### config.mk
export PLATFORM = asap7
export DESIGN_NAME = pedestrian_request_latch
export DESIGN_NICKNAME = d
export VERILOG_FILES = /design/src/rtl/traffic_pkg.sv /design/src/rtl/request_channel.sv /design/src/rtl/pedestrian_request_latch.sv
export SDC_FILE = /design/constraint.sdc
export NUM_CORES = 1
export LEC_CHECK = 0
export BUFFER_PORTS_ARGS = -buffer_cell BUFx2_ASAP7_75t_R
export CORE_UTILIZATION = 23
export CORNER = BC
export CTS_CLUSTER_DIAMETER = 40
export DETAILED_ROUTE_END_ITERATION = 7
export GPL_ROUTABILITY_DRIVEN = 0
export SYNTH_ARGS = -nofsm -noshare
export SYNTH_HDL_FRONTEND = slang
export SYNTH_SLANG_ARGS = --single-unit
### constraint.sdc
# times in ps, capacitances in fF
create_clock -name clk -period 260 [get_ports clk]
set_input_delay 13 -clock clk [delete_from_list [all_inputs] [get_ports clk]]
set_output_delay 13 -clock clk [all_outputs]
set_load 0.5 [all_outputs]
### src/rtl/traffic_pkg.sv
// rtl/traffic_pkg.sv - shared channel state, channel indices and debounce default
package traffic_pkg;

  typedef enum logic [1:0] {
    IDLE    = 2'd0,
    PENDING = 2'd1,
    LOCKOUT = 2'd2
  } chan_state_e;

  localparam int unsigned CH_SB_LEFT = 0;
  localparam int unsigned CH_NS_WALK = 1;
  localparam int unsigned CH_EW_WALK = 2;

  localparam int unsigned DEBOUNCE_CYCLES_DEFAULT = 4;

endpackage

### src/rtl/request_channel.sv
// rtl/request_channel.sv - one key: synchronizer, debounce, press detect, request FSM
module request_channel
  import traffic_pkg::*;
#(
  parameter int unsigned DEBOUNCE_CYCLES = DEBOUNCE_CYCLES_DEFAULT
) (
  input  logic clk,
  input  logic reset,
  input  logic not_key,
  input  logic served,
  output logic key_level,
  output logic request,
  output logic request_next
);

  localparam logic [7:0] COUNT_LAST = 8'(DEBOUNCE_CYCLES - 1);

  logic        sync_meta;
  logic        sync_level;
  logic        key_prev;
  logic        press;
  logic [7:0]  count;
  chan_state_e state;
  chan_state_e state_next;

  always_ff @(posedge clk) begin
    if (reset) begin
      sync_meta  <= 1'b0;
      sync_level <= 1'b0;
      count      <= '0;
      key_level  <= 1'b0;
      key_prev   <= 1'b0;
      state      <= IDLE;
      request    <= 1'b0;
    end else begin
      sync_meta  <= ~not_key;
      sync_level <= sync_meta;
      if (sync_level == key_level) begin
        count <= '0;
      end else if (count == COUNT_LAST) begin
        count     <= '0;
        key_level <= ~key_level;
      end else begin
        count <= count + 8'd1;
      end
      key_prev <= key_level;
      state    <= state_next;
      request  <= request_next;
    end
  end

  // Press is derived from registered levels, so it lands one cycle after key_level rises.
  assign press = key_level & ~key_prev;

  always_comb begin
    state_next = state;
    case (state)
      IDLE:    if (press) state_next = PENDING;
      PENDING: if (served) state_next = key_level ? LOCKOUT : IDLE;
      LOCKOUT: if (!key_level) state_next = IDLE;
      default: state_next = IDLE;
    endcase
  end

  assign request_next = (state_next == PENDING);

endmodule

### src/rtl/pedestrian_request_latch.sv
// rtl/pedestrian_request_latch.sv - three independent debounced, latched pedestrian requests
module pedestrian_request_latch
  import traffic_pkg::*;
#(
  parameter int unsigned DEBOUNCE_CYCLES = DEBOUNCE_CYCLES_DEFAULT
) (
  input  logic       clk,
  input  logic       reset,
  input  logic [2:0] not_keys,
  input  logic [2:0] served,
  output logic [2:0] request,
  output logic       walk_request,
  output logic [2:0] key_level
);

  logic [2:0] request_next;

  for (genvar i = 0; i < 3; i++) begin : g_chan
    request_channel #(
      .DEBOUNCE_CYCLES(DEBOUNCE_CYCLES)
    ) u_chan (
      .clk         (clk),
      .reset       (reset),
      .not_key     (not_keys[i]),
      .served      (served[i]),
      .key_level   (key_level[i]),
      .request     (request[i]),
      .request_next(request_next[i])
    );
  end

  // Built from next-state so it changes on the same edge as the request bits.
  always_ff @(posedge clk) begin
    if (reset) begin
      walk_request <= 1'b0;
    end else begin
      walk_request <= request_next[CH_NS_WALK] | request_next[CH_EW_WALK];
    end
  end

endmodule

==> results of run 1 <==
-- layer usage --
metal  track usage (%)  part of all wire, %  vias to the layer above
M1                   -                    -                      667
M2                7.51                   50                      837
M3                4.78                   42                       49
M4                1.46                  6.2                        6
M5               0.807                  1.4                        0
M6                   0                    0                        0
M7                   0                    0                        -
-- critical path, delay by kind of cell (launching register included) --
family,cells,cell delay (ps)
XOR/XNOR,1,31
flip-flops,1,50
AND/OR/NAND/NOR,2,68
-- state kept, by name (all words and copies together) (netlist names) --
name	count
g_chan.u_chan.key_level	3
g_chan.u_chan.state	6
g_chan.u_chan.sync_level	3
g_chan.u_chan.key_prev	3
g_chan.u_chan.count	24
walk_request	1
g_chan.u_chan.sync_meta	3
-- through the flow --
stage	util, %	power (mW)
5_1_grt	27.5	0.474
4_1_cts	27.5	0.468
6_report	27.5	0.464
2_1_floorplan	-	0.270
3_3_place_gp	25.6	0.273
3_5_place_dp	25.6	0.273
-- area by class of cell --
cell class / count / share of cell area (%)
timing repair buffer: 27 / 6.40
tap: 78 / 7.39
clock buffer: 6 / 3.08
multi-input combinational: 115 / 40.3
sequential: 43 / 40.8
inverter: 10 / 1.42
clock inverter: 2 / 0.664
-- worst min path at each step --
stage / to / startpoint / slack, ps
after floorplan: g_chan[0].u_chan.sync_meta / not_keys[0] / 8
after global placement: g_chan[0].u_chan.sync_meta / not_keys[0] / 20
after detailed placement: g_chan[2].u_chan.sync_meta / not_keys[2] / 20
after CTS: g_chan[0].u_chan.key_level / reset / 3
after global routing: g_chan[1].u_chan.sync_level / reset / 5
final: g_chan[0].u_chan.key_level / reset / 3
-- power groups by stage --
stage | sequential, mW | clock, mW | combinational [mW]
after global placement | 0.261 | 0 | 0.0115
after global routing | 0.251 | 0.207 | 0.0164
after CTS | 0.251 | 0.201 | 0.0157
final | 0.251 | 0.197 | 0.0155
after detailed placement | 0.261 | 0 | 0.0115
after floorplan | 0.261 | 0 | 0.00922
-- cell usage in the layout (no fill, tap or decap), drive strengths merged, types with 5 or more instances in the layout --
| cell | synthesis | final |
|---|---|---|
| DFFHQN | 43 | 43 |
| BUF | 11 | 33 |
| AND4 | 19 | 19 |
| NOR2 | 18 | 18 |
| AND3 | 14 | 14 |
| INV | 10 | 12 |
| AND2 | 10 | 10 |
| XOR2 | 9 | 9 |
| OR3 | 9 | 9 |
| OAI21 | 8 | 8 |
| NAND2 | 5 | 5 |
-- logic make-up (layout without fill, tap and decap cells) --
group | count (synthesis) | count (layout) | share of synthesized area [%]
compound gates | 19 | 19 | 9.69
flops | 43 | 43 | 47.6
buf+inv | 21 | 45 | 5.32
simple gates | 86 | 86 | 31.3
xor+xnor | 10 | 10 | 6.09
==> flow_metrics.py, run 1 <==
metrics = {
    "place": {
        "place_ws_ps": 101,
        "place_hpwl_um": 269,
        "io_buffers": 14,
        "place_area_um2": 28.7,
        "place_inst": 260,
    },
    "clock_tree": {
        "postCtsSetupBuffers": 0,
        "ctsHoldBuffers": 13,
        "numCtsBuffers": 5,
        "cts_tree": "built",
        "clock_latency_ps": 44,
        "path_clk_slew_ps": 20,
        "htreeDepth": 2,
        "cts.path.max_buffers": 2,
        "numClockSinks": 43,
        "root_buffer": "BUFx4",
        "cts_resized": 0,
    },
    "global_route": {
        "grt_util_all_layers_pct": 2.94,
        "grt_pass1_wl_um": 629,
        "grt.overflow.total": 0,
        "grt_max_degree": 16,
        "grt_pass1_vias": 1427,
    },
    "critical_path": {
        "crit_required_ps": 296,
        "r2r-end": "g_chan[0].u_chan.count[5]",
        "slowest_delay_ps": 51,
        "arrival_ps": 191,
        "reg2reg_slack_ps": 105,
        "crit_start": "g_chan[0].u_chan.count[0]",
        "crit_path_start_kind": "flip-flop",
        "rr_worst_depth": 3,
        "crit_path_end_kind": "flip-flop",
        "path_cells": "OR5x1 -> XOR2x2 -> AND3x1",
        "rr_startpoint": "g_chan[0].u_chan.count[0]",
        "path_max_fanout": 6,
        "crit_end": "g_chan[0].u_chan.count[5]",
        "slowest_stage": "OR5x1",
        "crit_type": "flip-flop to flip-flop",
    },
    "routing": {
        "drt_wl_total_um": 370,
        "vias": 1559,
        "wl_m4_um": 23,
        "route.detailed.drc": 0,
        "dr.pass1.iters": 2,
        "wl_m3_um": 156,
        "dr.first_iter.drc_count": 29,
        "ant_nets": 0,
        "drt-wirelength-per-cell_um": 1.32,
        "vias_per_cell": 5.55,
        "drt-m2-wl_um": 184,
    },
    "sta": {
        "min_period_ps": 155,
        "setup_tns_ps": 0,
        "period_share_pct": 59.8,
        "fmax_mhz": 6430,
        "setup_violations": 0,
        "drv_slew": 0,
        "slew_headroom_pct": 80.8,
        "final_hold_viol_count": 0,
        "rsz0062_at_grt": "false",
        "fin_ws_ps": 105,
        "tightest_slew_ps": 61.5,
        "fin_skew_ps": 3.30,
        "fin_hold_ws_ps": 3.39,
    },
    "layout": {
        "n_fill_cell": 478,
        "num_antenna_cells": 0,
        "regArea_um2": 12.5,
        "final_cell_count_no_fill": 281,
        "drive_above_1_share_pct": 33.0,
        "design_area_um2": 30.8,
        "areaGrowthSynthToFinish_pct": 16.8,
        "fin_nets": 210,
        "multiInputGateArea_um2": 12.4,
    },
    "yosys": {
        "syn_area_um2": 26.3,
        "yosys.area.top_type": "DFFHQNx1",
        "synth_top_area_share_pct": 47.6,
        "synth.net_count": 187,
        "synth_seq_cells": 43,
        "yosysWarnings": 1,
        "synthCells": 179,
        "synth_most_common_cell": "DFFHQNx1",
        "synth_seq_area_share_pct": 47.6,
        "async_reset_ff_share_pct": 0,
        "synthTopCellsByArea": "DFFHQNx1, AND4x1, NOR2x1, XOR2x2, AND3x1",
        "syn-mean-instance-area_um2": 0.147,
        "synthFlopType": "DFFHQNx1",
        "synth_common_cells": "DFFHQNx1, NOR2x1, AND4x1",
        "yosysUniqueCellTypes": 27,
    },
    "floorplan": {
        "start_util_pct": 23.5,
        "core_um2": 112,
        "die_x_um": 12.7,
        "rows": 39,
        "die_height_um": 12.7,
        "io_pins": 15,
        "die_area_um2": 161,
    },
    "power": {
        "pwr-share-seq_pct": 54.1,
        "p_leak_nw": 17.8,
        "swShare_pct": 22.1,
        "power.share.combinational_pct": 3.3,
        "power_density_nw_per_um2": 15100,
        "vdd.ir_drop.worst_v": 0.00622,
        "internal_power_mw": 0.361,
        "switchingPower_mw": 0.103,
        "p_clk_share_pct": 42.5,
    },
    "min_path": {
        "min_path_cells": 3,
        "hp-class": "primary input to flip-flop",
    },
    "outcome": {
        "status": "finished clean",
    },
    "job": {
        "maxCapViolations": 0,
    },
}
Power figures use the tool's default switching activity.
==> run 2, diff against run 1 <==
==> constraint.sdc (replaced) <==
# times in ps, capacitances in fF
create_clock -name clk -period 160 [get_ports clk]
set_input_delay 8 -clock clk [delete_from_list [all_inputs] [get_ports clk]]
set_output_delay 8 -clock clk [all_outputs]
set_load 0.5 [all_outputs]
==> flow_metrics.py, run 2 (synthesis gave the netlist of run 1 again) <==
metrics = {
    "routing": {
        "drt_wl_total_um": 400,
        "ant_nets": 0,
        "vias": 1640,
        "drt-wirelength-per-cell_um": 1.33,
        "dr.pass1.iters": 3,
        "drt-m2-wl_um": 193,
        "vias_per_cell": 5.47,
        "wl_m3_um": 167,
        "dr.first_iter.drc_count": 43,
        "wl_m4_um": 31,
        "route.detailed.drc": 0,
    },
    "layout": {
        "drive_above_1_share_pct": 38.7,
        "mostFrequentLayoutCells": "DFFHQNx1, BUFx2, BUFx3, NOR2x1, AND4x1",
        "largest_register_ff_count": 24,
        "num_antenna_cells": 0,
        "top_regs": "g_chan.u_chan.count x24, g_chan.u_chan.state x6",
        "final_common_cell": "DFFHQNx1",
        "fin_nets": 229,
        "areaGrowthSynthToFinish_pct": 22.2,
        "regMostFlops": "g_chan.u_chan.count",
    },
    "clock_tree": {
        "htreeDepth": 2,
        "root_buffer": "BUFx4",
        "numClockSinks": 43,
        "cts.path.max_buffers": 2,
        "cts_tree": "built",
        "cts_resized": 0,
        "clock_latency_ps": 42,
        "numCtsBuffers": 5,
        "postCtsSetupBuffers": 0,
        "path_clk_slew_ps": 18,
    },
    "power": {
        "power_density_nw_per_um2": 21700,
        "p_leak_nw": 20.4,
        "vdd.ir_drop.worst_v": 0.00602,
        "power_mw": 0.699,
    },
    "outcome": {
        "status": "finished clean",
    },
    "floorplan": {
        "die_area_um2": 161,
        "io_pins": 15,
        "rows": 39,
        "die_x_um": 12.7,
        "core_um2": 112,
        "start_util_pct": 23.5,
        "die_height_um": 12.7,
    },
    "critical_path": {
        "path_max_fanout": 6,
        "crit_path_start_kind": "flip-flop",
        "crit_path_end_kind": "flip-flop",
        "slowest_delay_ps": 45,
        "path_cells": "OR5x1 -> XOR2x2 -> AND3x1",
        "crit_required_ps": 195,
        "slowest_stage": "OR5x1",
        "arrival_ps": 181,
        "crit_type": "flip-flop to flip-flop",
    },
    "place": {
        "io_buffers": 14,
        "place_hpwl_um": 292,
    },
    "global_route": {
        "grt_max_degree": 13,
        "grt_pass1_vias": 1587,
        "grt_util_all_layers_pct": 3.21,
        "grt_pass1_wl_um": 669,
        "grt.overflow.total": 0,
    },
    "sta": {
        "fin_skew_ps": 1.89,
        "slew_headroom_pct": 82.7,
        "drv_slew": 0,
        "rsz0062_at_grt": "false",
        "min_period_ps": 146,
        "setup_tns_ps": 0,
        "tightest_slew_ps": 55.3,
        "period_share_pct": 91.3,
        "fmax_mhz": 6850,
        "final_hold_viol_count": 0,
        "setup_violations": 0,
    },
    "job": {
        "maxCapViolations": 0,
    },
    "min_path": {
        "hp-class": "primary input to flip-flop",
    },
}
[run 2: cell count changes in the layout (fill, tap and decap cells not counted)]
cell,previous run,this run
BUFx12,0,1
INVx5,2,0
BUFx2,27,29
BUFx3,0,19
BUFx24,1,0
[run 2: path summary, 6_finish.rpt]
path	start	end	slack, ps	depth (start not counted)
max	g_chan[0].u_chan.count[3]	g_chan[0].u_chan.count[5]	14	3
max reg2reg	g_chan[0].u_chan.count[3]	g_chan[0].u_chan.count[5]	14	3
min reg2reg	g_chan[2].u_chan.sync_meta	g_chan[2].u_chan.sync_level	33	1
min	not_keys[2]	g_chan[2].u_chan.sync_meta	2	5
[run 2: area by class of cell]
cell class,count,area [um2]
timing repair buffer,46,3.63
inverter,10,0.437
multi-input combinational,115,12.4
clock buffer,8,0.889
sequential,43,12.5
tap,78,2.27
fill,473,79.9
[run 2: timing repair]
item | CTS | global route
hold buffers | 13 | 0
endpoints found under the setup margin | 0 | 0
hold endpoints to repair | 21 | 0
[run 2: stage by stage]
stage          worst slack (ps)  area, um2  cells  hold slack [ps]  utilization [%]
3_3_place_gp               10.9       30.3    279             15.1             27.1
5_1_grt                    8.99       32.2    300             1.15             28.7
2_1_floorplan              8.18       26.3    179             3.21                -
3_5_place_dp               10.4       30.3    279             15.2             27.1
4_1_cts                    14.5       32.2    300             1.22             28.7
6_report                   13.9       32.2    300             2.48             28.7
[run 2: critical path, delay by kind of cell (launching register included)]
family                    cells  cell delay [ps]
xor gates and xnor gates      1               31
DFF                           1               45
and+or+nand+nor               2               63
[run 2: power by group]
| part | internal [mW] | switching (mW) | leakage, nW |
|---|---|---|---|
| combinational | 0.0154 | 0.0133 | 12.6 |
| sequential | 0.406 | 0.00212 | 7.07 |
| clock | 0.133 | 0.129 | 0.696 |
[run 2: layer usage]
metal	global-route usage (%)	part of all wire [%]	vias to the layer above
M1	-	-	705
M2	7.87	48	876
M3	5.29	42	49
M4	1.71	7.8	10
M5	1.03	1.8	0
M6	0	0	0
M7	0	0	-
==> run 3, diff against run 2 <==
--- a/config.mk
+++ b/config.mk
@@ -11,6 +11,7 @@
 export CTS_CLUSTER_DIAMETER = 40
 export DETAILED_ROUTE_END_ITERATION = 7
 export GPL_ROUTABILITY_DRIVEN = 0
+export PLACE_DENSITY = 0.51
 export SYNTH_ARGS = -nofsm -noshare
 export SYNTH_HDL_FRONTEND = slang
 export SYNTH_SLANG_ARGS = --single-unit
==> flow_metrics.py, run 3 (synthesis gave the netlist of run 1 again) <==
metrics = {
    "layout": {
        "regArea_um2": 12.5,
        "multiInputGateArea_um2": 12.4,
        "largest_register_ff_count": 24,
        "final_common_cell": "DFFHQNx1",
        "n_fill_cell": 502,
        "regMostFlops": "g_chan.u_chan.count",
        "final_cell_count_no_fill": 300,
        "drive_above_1_share_pct": 38.7,
        "top_regs": "g_chan.u_chan.count x24, g_chan.u_chan.state x6",
        "fin_nets": 229,
        "mostFrequentLayoutCells": "DFFHQNx1, BUFx2, BUFx3, NOR2x1, AND4x1",
        "areaGrowthSynthToFinish_pct": 22.9,
        "num_antenna_cells": 0,
    },
    "routing": {
        "drt-wirelength-per-cell_um": 1.31,
        "dr.first_iter.drc_count": 6,
        "vias_per_cell": 5.36,
        "drt_wl_total_um": 392,
        "vias": 1607,
        "route.detailed.drc": 0,
        "dr.pass1.iters": 2,
        "ant_nets": 0,
    },
    "power": {
        "pwr-share-seq_pct": 54.9,
        "vdd.ir_drop.worst_v": 0.00743,
        "power_density_nw_per_um2": 23000,
        "p_clk_share_pct": 41.3,
        "swShare_pct": 21.2,
        "power.share.combinational_pct": 3.8,
        "switchingPower_mw": 0.157,
        "power_mw": 0.743,
        "p_leak_nw": 20.6,
        "internal_power_mw": 0.586,
    },
    "global_route": {
        "grt_pass1_wl_um": 666,
        "grt_pass1_vias": 1543,
        "grt_max_degree": 15,
        "grt_util_all_layers_pct": 3.13,
        "grt.overflow.total": 0,
    },
    "floorplan": {
        "core_um2": 112,
        "rows": 39,
        "die_height_um": 12.7,
        "io_pins": 15,
        "start_util_pct": 23.5,
        "die_x_um": 12.7,
        "die_area_um2": 161,
    },
    "clock_tree": {
        "cts.path.max_buffers": 2,
        "cts_resized": 0,
        "clock_latency_ps": 44,
        "ctsHoldBuffers": 13,
        "numClockSinks": 43,
        "path_clk_slew_ps": 19,
        "postCtsSetupBuffers": 0,
        "numCtsBuffers": 5,
        "cts_tree": "built",
        "root_buffer": "BUFx4",
        "htreeDepth": 2,
    },
    "sta": {
        "tightest_slew_ps": 56.0,
        "slew_headroom_pct": 82.5,
        "final_hold_viol_count": 0,
        "fmax_mhz": 6970,
        "rsz0062_at_grt": "false",
        "fin_ws_ps": 16.5,
        "setup_violations": 0,
        "fin_skew_ps": 3.58,
        "drv_slew": 0,
        "min_period_ps": 143,
        "period_share_pct": 89.7,
        "setup_tns_ps": 0,
        "fin_hold_ws_ps": 2.16,
    },
    "job": {
        "maxCapViolations": 0,
    },
    "critical_path": {
        "arrival_ps": 179,
        "crit_required_ps": 195,
        "rr_worst_depth": 3,
        "path_max_fanout": 6,
        "crit_path_start_kind": "flip-flop",
        "crit_type": "flip-flop to flip-flop",
        "crit_path_end_kind": "flip-flop",
    },
    "place": {
        "place_inst": 279,
        "place_hpwl_um": 295,
        "place_ws_ps": 11.2,
        "io_buffers": 14,
    },
    "outcome": {
        "status": "finished clean",
    },
    "min_path": {
        "min_path_cells": 4,
        "hp-class": "primary input to flip-flop",
    },
}
## run 3: per-stage QoR
step / util (%) / area, um2
5_1_grt: 28.9 / 32.4
3_3_place_gp: 27.1 / 30.3
4_1_cts: 28.9 / 32.4
2_1_floorplan: - / 26.3
3_5_place_dp: 27.1 / 30.3
6_report: 28.9 / 32.4
## run 3: metal layers
metal	global-route usage (%)	vias up	wire length [um]
M1	-	705	-
M2	7.43	849	183
M3	5.68	39	182
M4	1.34	14	19
M5	0.908	0	7
M6	0	0	0
M7	0	-	0
## run 3: final timing paths
path / startpoint / to / slack [ps]
worst max-delay path: g_chan[0].u_chan.count[2] / g_chan[0].u_chan.count[5] / 17
worst min register to register: g_chan[0].u_chan.sync_meta / g_chan[0].u_chan.sync_level / 33
worst max register to register: g_chan[0].u_chan.count[2] / g_chan[0].u_chan.count[5] / 17
worst min-delay path: served[0] / g_chan[0].u_chan.state[0] / 2
## run 3: power by group through the flow
stage               combinational, mW  sequential [mW]  clock [mW]
floorplan                      0.0150            0.424           0
global placement               0.0219            0.424           0
detailed placement             0.0218            0.424           0
CTS                            0.0287            0.408       0.312
global route                   0.0300            0.408       0.322
finish                         0.0284            0.408       0.307
## run 3: worst max-delay path, cell delays in order (launching register included)
cell and delay [ps]:
DFFHQNx1 39, OR5x1 49, XOR2x2 31, AND3x1 17
## run 3: area by class of cell
type,instances,area share (%)
multi-input combinational,115,38.3
clock inverter,2,0.450
timing repair buffer,46,11.2
sequential,43,38.7
tap,78,7.03
inverter,10,1.35
clock buffer,6,2.93
